==> config.mk <==
export PLATFORM = asap7
export DESIGN_NAME = parity_ram
export DESIGN_NICKNAME = d
export VERILOG_FILES = /design/src/rtl/parity_ram_pkg.sv /design/src/rtl/parity_ram_array.sv /design/src/rtl/parity_ram.sv
export SDC_FILE = /design/constraint.sdc
export NUM_CORES = 2
export LEC_CHECK = 0
export ABC_AREA = 1
export BUFFER_PORTS_ARGS = -buffer_cell BUFx2_ASAP7_75t_R
export CAP_MARGIN = 20
export CORE_ASPECT_RATIO = 1.25
export CORE_UTILIZATION = 55
export CORNER = BC
export DETAILED_ROUTE_END_ITERATION = 8
export PLACE_DENSITY = 0.73
export SLEW_MARGIN = 20
export SYNTH_ARGS = -nofsm -noshare
export SYNTH_HDL_FRONTEND = slang
export SYNTH_SLANG_ARGS = --single-unit
==> constraint.sdc <==
# times in ps, capacitances in fF
create_clock -name clk -period 390 [get_ports clk]
set_input_delay 39 -clock clk [delete_from_list [all_inputs] [get_ports clk]]
set_output_delay 39 -clock clk [all_outputs]
set_load 1 [all_outputs]
==> src/rtl/parity_ram_pkg.sv <==
// Shared types and helpers for the parity RAM: FSM states, read-during-write
// encodings and the parity function.
package parity_ram_pkg;

  typedef enum logic {
    INIT = 1'b0,
    RUN  = 1'b1
  } state_e;

  localparam int unsigned RDW_READ_FIRST  = 0;
  localparam int unsigned RDW_WRITE_FIRST = 1;

  // Widest word parity_of accepts; callers zero-extend, which leaves parity unchanged.
  localparam int unsigned PAR_MAX_W = 256;

  function automatic logic parity_of(input logic [PAR_MAX_W-1:0] d);
    return ^d;
  endfunction

endpackage

==> src/rtl/parity_ram_array.sv <==
// Storage array with one synchronous write port and a read-port mux that
// applies the read-during-write policy; the read register lives in the parent.
module parity_ram_array
  import parity_ram_pkg::*;
#(
  parameter int unsigned WORD_W   = 9,
  parameter int unsigned ADDR_W   = 8,
  parameter int unsigned DEPTH    = 2**ADDR_W,
  parameter int unsigned RDW_MODE = RDW_READ_FIRST
) (
  input  logic              clk,
  input  logic              wr_en,
  input  logic [ADDR_W-1:0] wr_addr,
  input  logic [WORD_W-1:0] wr_word,
  input  logic [ADDR_W-1:0] rd_addr,
  output logic [WORD_W-1:0] rd_word_c
);

  localparam int unsigned CMP_W = ADDR_W + 1;

  logic [WORD_W-1:0] mem [DEPTH];
  logic              wr_ok;
  logic              rd_ok;
  logic              bypass;

  assign wr_ok  = wr_en & ({1'b0, wr_addr} < CMP_W'(DEPTH));
  assign rd_ok  = {1'b0, rd_addr} < CMP_W'(DEPTH);
  assign bypass = (RDW_MODE == RDW_WRITE_FIRST) && wr_ok && (wr_addr == rd_addr);

  // Out-of-range writes are dropped here so the parent need not filter them.
  always_ff @(posedge clk) begin
    if (wr_ok) begin
      mem[wr_addr] <= wr_word;
    end
  end

  // Out-of-range reads return zeros, which also carry good parity.
  always_comb begin
    rd_word_c = '0;
    if (rd_ok) begin
      rd_word_c = bypass ? wr_word : mem[rd_addr];
    end
  end

endmodule

==> src/rtl/parity_ram.sv <==
// Parity-protected RAM: power-up clear sweep, registered one-cycle read with
// parity check, error injection on write and a saturating error counter.
module parity_ram
  import parity_ram_pkg::*;
#(
  parameter int unsigned DATA_W   = 8,
  parameter int unsigned ADDR_W   = 8,
  parameter int unsigned DEPTH    = 2**ADDR_W,
  parameter int unsigned RDW_MODE = RDW_READ_FIRST,
  parameter int unsigned CNT_W    = 8
) (
  input  logic              clk,
  input  logic              rst,
  input  logic              write,
  input  logic              read,
  input  logic [ADDR_W-1:0] address,
  input  logic [DATA_W-1:0] data_in,
  input  logic              inj_err,
  output logic [DATA_W:0]   data_out,
  output logic              rd_valid,
  output logic              ready,
  output logic              parity_err,
  output logic [CNT_W-1:0]  err_count
);

  localparam int unsigned WORD_W = DATA_W + 1;
  localparam logic [ADDR_W-1:0] LAST_ADDR = ADDR_W'(DEPTH - 1);
  localparam logic [CNT_W-1:0]  CNT_MAX   = {CNT_W{1'b1}};

  state_e            state, state_nxt;
  logic [ADDR_W-1:0] ptr, ptr_nxt;
  logic              ready_nxt;
  logic              wr_en;
  logic [ADDR_W-1:0] wr_addr;
  logic [WORD_W-1:0] wr_word;
  logic              rd_en;
  logic [WORD_W-1:0] rd_word_c;
  logic              rd_bad;

  parity_ram_array #(
    .WORD_W  (WORD_W),
    .ADDR_W  (ADDR_W),
    .DEPTH   (DEPTH),
    .RDW_MODE(RDW_MODE)
  ) u_array (
    .clk      (clk),
    .wr_en    (wr_en),
    .wr_addr  (wr_addr),
    .wr_word  (wr_word),
    .rd_addr  (address),
    .rd_word_c(rd_word_c)
  );

  // Next state, sweep pointer and array port steering.
  always_comb begin
    state_nxt = state;
    ptr_nxt   = ptr;
    ready_nxt = ready;
    wr_en     = 1'b0;
    wr_addr   = address;
    wr_word   = {parity_of(PAR_MAX_W'(data_in)) ^ inj_err, data_in};
    rd_en     = 1'b0;
    case (state)
      INIT: begin
        wr_en   = 1'b1;
        wr_addr = ptr;
        wr_word = '0;
        if (ptr == LAST_ADDR) begin
          state_nxt = RUN;
          ready_nxt = 1'b1;
        end else begin
          ptr_nxt = ptr + ADDR_W'(1);
        end
      end
      RUN: begin
        wr_en = write;
        rd_en = read;
      end
      default: begin
        state_nxt = INIT;
        ptr_nxt   = '0;
        ready_nxt = 1'b0;
      end
    endcase
  end

  assign rd_bad = rd_en & parity_of(PAR_MAX_W'(rd_word_c));

  always_ff @(posedge clk) begin
    if (rst) begin
      state <= INIT;
      ptr   <= '0;
      ready <= 1'b0;
    end else begin
      state <= state_nxt;
      ptr   <= ptr_nxt;
      ready <= ready_nxt;
    end
  end

  // Read return path; data_out holds between reads.
  always_ff @(posedge clk) begin
    if (rst) begin
      data_out   <= '0;
      rd_valid   <= 1'b0;
      parity_err <= 1'b0;
      err_count  <= '0;
    end else begin
      rd_valid   <= rd_en;
      parity_err <= rd_bad;
      if (rd_en) begin
        data_out <= rd_word_c;
      end
      if (rd_bad && (err_count != CNT_MAX)) begin
        err_count <= err_count + CNT_W'(1);
      end
    end
  end

endmodule

# After elaboration in Yosys (flattened, before gate mapping)
# Memories as Yosys holds them, arrays and structs flattened.
# Index checks and enable logic that the tools add are counted.
[word_totals] elab_cells=29 regBits=29 input_bits=21 ram_bits=2304 out_inout_bits=20 n_memories=1
[classes] n_eq_ne=2 muxes=8 n_addsub=2 n_bitwise=4 reduce_logical=5
[memory_table] name="u_array.mem" depth=256 word_bits=9 rd=1 rd_ports_with_merged_regs=0 write_ports=1 line_no="parity_ram_array.sv:21" source="logic [WORD_W-1:0] mem [DEPTH];"
[op_table] cell="$reduce_xor A256 Y1" n=2
[op_table] cell="$add A8 B1 Y8 const B" n=2
[op_table] cell="$mux W9" n=1
[op_table] cell="$eq A8 B8 Y1 const B" n=1
[op_table] cell="$mux W8" n=1
[op_table] cell="$ne A8 B8 Y1 const B" n=1
[op_table] cell="$mux W1" n=5
[op_table] cell="$reduce_and A2 Y1" n=2
[op_table] cell="$not A1 Y1" n=2
[op_table] cell="$pmux W1 S2" n=1
[op_table] cell="$and A1 B1 Y1" n=1
[op_table] cell="$logic_and A1 B1 Y1" n=1
[op_table] cell="$xor A1 B1 Y1" n=1

# Longest topological paths before layout
[logic_depth] ltp_word=4 depth_mapped=23 mapped_depth_nobuf=19

# By module
# From an unflattened synthesis, not the netlist that was laid out.
[hier_totals] cells_unflattened=13671 hier_area_um2=1721.679
[modules_own_cells] mod="parity_ram_array" instances=1 area_each_um2=1693.846 cells_per_inst=13457 seq_area_each_um2=671.846
[modules_own_cells] mod="parity_ram" instances=1 area_each_um2=27.833 cells_per_inst=214 seq_area_each_um2=8.456

# Worst setup path before layout
# OpenSTA, ideal clock, no wires.
[synth_timing] kind="input port to flip-flop" start="input address[0]" end="register err_count[0]" setup_slack_ps=36.6 cell_stages=23 path_buffers=4 required_ps=374.6 arrival_time_ps=338.0 setup_time_ps=15.4 cell_sequence="BUFx6f -> INVx3 -> BUFx12f -> BUFx12f -> BUFx3 -> NOR2x1 -> NOR2x1 -> OAI21x1 -> AOI21x1 -> AOI21x1 -> NAND2x1 -> AOI21x1 -> OAI21x1 -> NAND2x1 -> NAND2x2 -> XNOR2x2 -> NAND2x1 -> AOI21x1 -> OAI21x1 -> INVx2 -> OAI21x1 -> NOR2x1 -> NOR2x1"
[synth_between] elab_chain_len=4
[synth_rtl] item="start: declaration" line_no="parity_ram.sv:16" source="input logic [ADDR_W-1:0] address,"
[synth_rtl] item="$mem_v2 Z256 W9"
[synth_rtl] item="$reduce_xor A256 Y1" line_no="parity_ram_pkg.sv:17" source="return ^d;"
[synth_rtl] item="$and A1 B1 Y1" line_no="parity_ram.sv:87" source="assign rd_bad = rd_en & parity_of(PAR_MAX_W'(rd_word_c));"
[synth_rtl] item="$logic_and A1 B1 Y1" line_no="parity_ram.sv:114" source="if (rd_bad && (err_count != CNT_MAX)) begin"
[synth_rtl] item="end signal: assignment" line_no="parity_ram.sv:115" source="err_count <= err_count + CNT_W'(1);"
[synth_rtl] item="end: declaration" line_no="parity_ram.sv:23" source="output logic [CNT_W-1:0] err_count"
# Every way passes these cells.
# A chain may end at the register's enable or synchronous reset.

# Final worst setup path
[layout_timing] start="input address[0]" end="register err_count[1]"
# Same word-level chain as after synthesis.

==> flow_metrics.env <==
export IMPL_m4WireLength_mm=4.59
export IMPL_m3_wirelength_mm=20.9
export IMPL_maxCapViolations=0
export IMPL_postCtsSetupBuffers=0
export IMPL_crit_path_frequent_cell="OAI21x1"
export IMPL_crit_arrival_ps=455
export IMPL_cts_sinks=2333
export IMPL_nNetsFinal=13100
export IMPL_worstSetupEndpoint="err_count[1]$_SDFFE_PP0P_"
export IMPL_min_period_ps=378
export IMPL_hp_class="in2reg"
export IMPL_die_h_um=63.4
export IMPL_required_ps=467
export IMPL_crit_start="address[0]"
export IMPL_antenna_cells=0
export IMPL_path_max_fanout=19
export IMPL_yosys_warnings=1
export IMPL_via_count=114000
export IMPL_drive_above_1_share_pct=17.1
export IMPL_fin_setup_tns_ps=0
export IMPL_leakagePower_nw=1150
export IMPL_rsz0062_at_grt="false"
export IMPL_wl_m2_mm=14.2
export IMPL_wirelength_mm=40.6
export IMPL_synthesis_area_um2=1660
export IMPL_end_kind="register"
export IMPL_synthSimpleGateAreaFrac_pct=20.2
export IMPL_maxSlewViolCount=0
export IMPL_cts_tree="built"
export IMPL_grt_pass1_wl_mm=60.0
export IMPL_cts_inserted_buffers=110
export IMPL_path_clk_slew_ps=14
export IMPL_r2r_cells=7
export IMPL_clk_latency_ps=95
export IMPL_slowest_stage="XOR2x2"
export IMPL_reg2reg_from="state$_SDFF_PP0_"
export IMPL_drtIter0Drc=2218
export IMPL_grt_usage_pct=14.6
export IMPL_tightest_slew_ps=214
export IMPL_relSlewSlack_pct=33.0
export IMPL_wl_per_cell_um=2.96
export IMPL_post_drt_via_cell_ratio=8.31
export IMPL_syn_inst=12900
export IMPL_initial_utilization_pct=55.2
export IMPL_hold_viol=0
export IMPL_htreeDepth=3
export IMPL_grt_max_degree=72
export IMPL_die_x_um=51.1
export IMPL_grt_overflow=0
export IMPL_gp_congestion=0.612
export IMPL_io_buffers=40
export IMPL_reg2reg_setup_slack_ps=26
export IMPL_drtPass1Iterations=4
export IMPL_grt_pass1_vias=102000
export IMPL_synth_compound_area_share_pct=31.9
export IMPL_max_stage_delay_ps=36
export IMPL_period_share_pct=97.0
export IMPL_clockBufferDepth=3
export IMPL_ys_ff_latch=2333
export IMPL_ir_worst_vdd_mv=12.2
export IMPL_post_dp_cell_area_um2=1710
export IMPL_synthArstFlopShare_pct=0
export IMPL_coreArea_um2=3010
export IMPL_yosysSeqAreaShare_pct=41.0
export IMPL_rows=227
export IMPL_avgSynthCellArea_um2=0.128
export IMPL_fillers=14400
export IMPL_power_density_nw_per_um2=10800
export IMPL_fp_dieArea_um2=3240
export IMPL_cts_resized_gates=0
export IMPL_fmax_mhz=2640
export IMPL_syn_to_final_growth_pct=7.32
export IMPL_ant_nets=0
export IMPL_setup_viol=0
export IMPL_synth_fa_ha_area_share_pct=0
export IMPL_stdcell_area_um2=1780
export IMPL_status="finished clean"
export IMPL_start_kind="input port"
export IMPL_skew_ps=15.9
export IMPL_r2r_end="u_array.mem[0][7]$_DFFE_PP_"
export IMPL_critPathKind="in2reg"
export IMPL_synth_xor_area_share_pct=0.196
export IMPL_cp_cell_sequence="BUFx8, INVx11, BUFx6f, BUFx6f, BUFx3, OAI21x1, OAI21x1, AOI21x1, NOR2x1, OAI21x1, OAI21x1, OAI21x1, NOR2x1, NOR2x1, XOR2x2, NOR2x1, OAI21x1, NAND3x1, AOI21x1, OAI21x1, NOR2x1"
export IMPL_drc=0
export IMPL_pin_count=41
export IMPL_cts_root_buffer="BUFx16f"
export IMPL_synth_ff_type="DFFHQNx1"
export IMPL_dp_hpwl_mm=27.9
export IMPL_synth_distinct_cells=36
export IMPL_syn_num_nets=12900
export IMPL_hold_buffers=30
export IMPL_synth_comb_area_leader="compound AO/OA/AOI/OAI gates"
## layout by cell type (no fill, tap or decap), types with 19 or more instances in the layout
cell / count
NAND2x1: 270
NAND3x1: 19
BUFx24: 125
OR3x1: 34
OAI22x1: 39
AND2x2: 109
BUFx4f: 24
BUFx6f: 558
BUFx3: 477
OA21x2: 631
BUFx2: 74
OAI21x1: 944
OR2x2: 127
AOI211x1: 170
NOR2x1: 3182
AO21x1: 2736
AOI21x1: 681
INVx1: 453
DFFHQNx1: 2333
## kinds of logic after synthesis
kind of cell,count (synthesis)
AO/OA/AOI/OAI,5211
AND/OR/NAND/NOR,3793
flip-flops,2333
buffers and inverters,1560
XOR/XNOR,20
## power by group
part           switching, mW  internal [mW]  leakage [nW]
Sequential            0.0673           9.11           295
Combinational           1.16          0.838           786
Clock                   3.27           4.81          65.7
## state kept, by name (all words and copies together), names as in the netlist
name         count
parity_err       1
ready            1
u_array.mem   2304
data_out         9
ptr              8
err_count        8
rd_valid         1
state            1
## through the flow
step / hold slack (ps) / power [mW] / util, % / cells / setup WS, ps
after floorplan: 37.4 / 11.1 / - / 12900 / 36.6
after global placement: 38.3 / 11.5 / 56.9 / 13500 / -57.3
after detailed placement: 39.0 / 11.5 / 56.9 / 13500 / -61.4
after CTS: 0.937 / 19.3 / 59.2 / 13700 / 46.4
after global routing: 4.49 / 19.6 / 59.2 / 13700 / 6.04
final: 9.47 / 19.3 / 59.2 / 13700 / 11.5
## cell type report
| class | count | area [µm²] | share of cell area [%] |
|---|---|---|---|
| Multi-Input combinational cell | 9024 | 869 | 48.8 |
| Sequential cell | 2333 | 680 | 38.2 |
| Timing Repair Buffer | 1108 | 130 | 7.27 |
| Clock buffer | 174 | 62.1 | 3.49 |
| Inverter | 461 | 20.6 | 1.16 |
| Tap cell | 568 | 16.6 | 0.930 |
| Clock inverter | 28 | 3.00 | 0.169 |
## worst max-delay path, delay by kind of cell
kind,cells,cell delay [ps]
AOI/OAI and AO/OA,9,135
xor gates and xnor gates,1,36
and+or+nand+nor,6,79
buffers and inverters,5,114
## per-layer routing
| layer | global-route usage (%) | vias to the layer above | part of all wire, % |
|---|---|---|---|
| M5 | 2.14 | 8 | 2.1 |
| M3 | 31.8 | 6624 | 52 |
| M6 | 0 | 2 | 0.020 |
| M4 | 2.65 | 436 | 11 |
| M7 | 0 | - | 0 |
| M2 | 34.2 | 63700 | 35 |
| M1 | - | 43000 | - |
## how the worst min path moves through the flow
stage	start	to	slack, ps	depth (start not counted)
6_report	data_in[7]	u_array.mem[141][7]$_DFFE_PP_	9	4
3_5_place_dp	ptr[1]$_SDFFE_PP0P_	ptr[1]$_SDFFE_PP0P_	39	1
5_1_grt	data_in[7]	u_array.mem[141][7]$_DFFE_PP_	4	4
4_1_cts	data_in[3]	u_array.mem[142][3]$_DFFE_PP_	0.9	5
3_3_place_gp	ptr[1]$_SDFFE_PP0P_	ptr[1]$_SDFFE_PP0P_	38	1
2_1_floorplan	ptr[1]$_SDFFE_PP0P_	ptr[1]$_SDFFE_PP0P_	37	1
## cells in the mapped netlist, types with 5 or more instances
cell type / n / area [µm²]
OA21x2: 631 / 64.4
NAND3x1: 19 / 3.05
BUFx2: 728 / 53.1
DFFHQNx1: 2333 / 680
OAI21x1: 944 / 110
BUFx12f: 10 / 2.62
BUFx3: 264 / 23.1
AO21x1: 2736 / 239
INVx1: 456 / 19.9
OR3x1: 34 / 2.97
BUFx5: 19 / 2.22
BUFx6f: 33 / 4.81
XOR2x2: 16 / 2.57
AND2x2: 117 / 10.2
OA22x2: 5 / 0.729
BUFx4: 20 / 2.04
AND3x1: 16 / 1.40
AOI21x1: 681 / 79.4
NOR2x2: 14 / 2.04
OR2x2: 127 / 11.1
NAND2x1: 271 / 23.7
BUFx4f: 25 / 2.92
OAI22x1: 39 / 5.69
NAND2x2: 7 / 1.02
AOI211x1: 170 / 29.7
NOR2x1: 3182 / 278
Note: power is estimated with default switching activity, not from simulation.
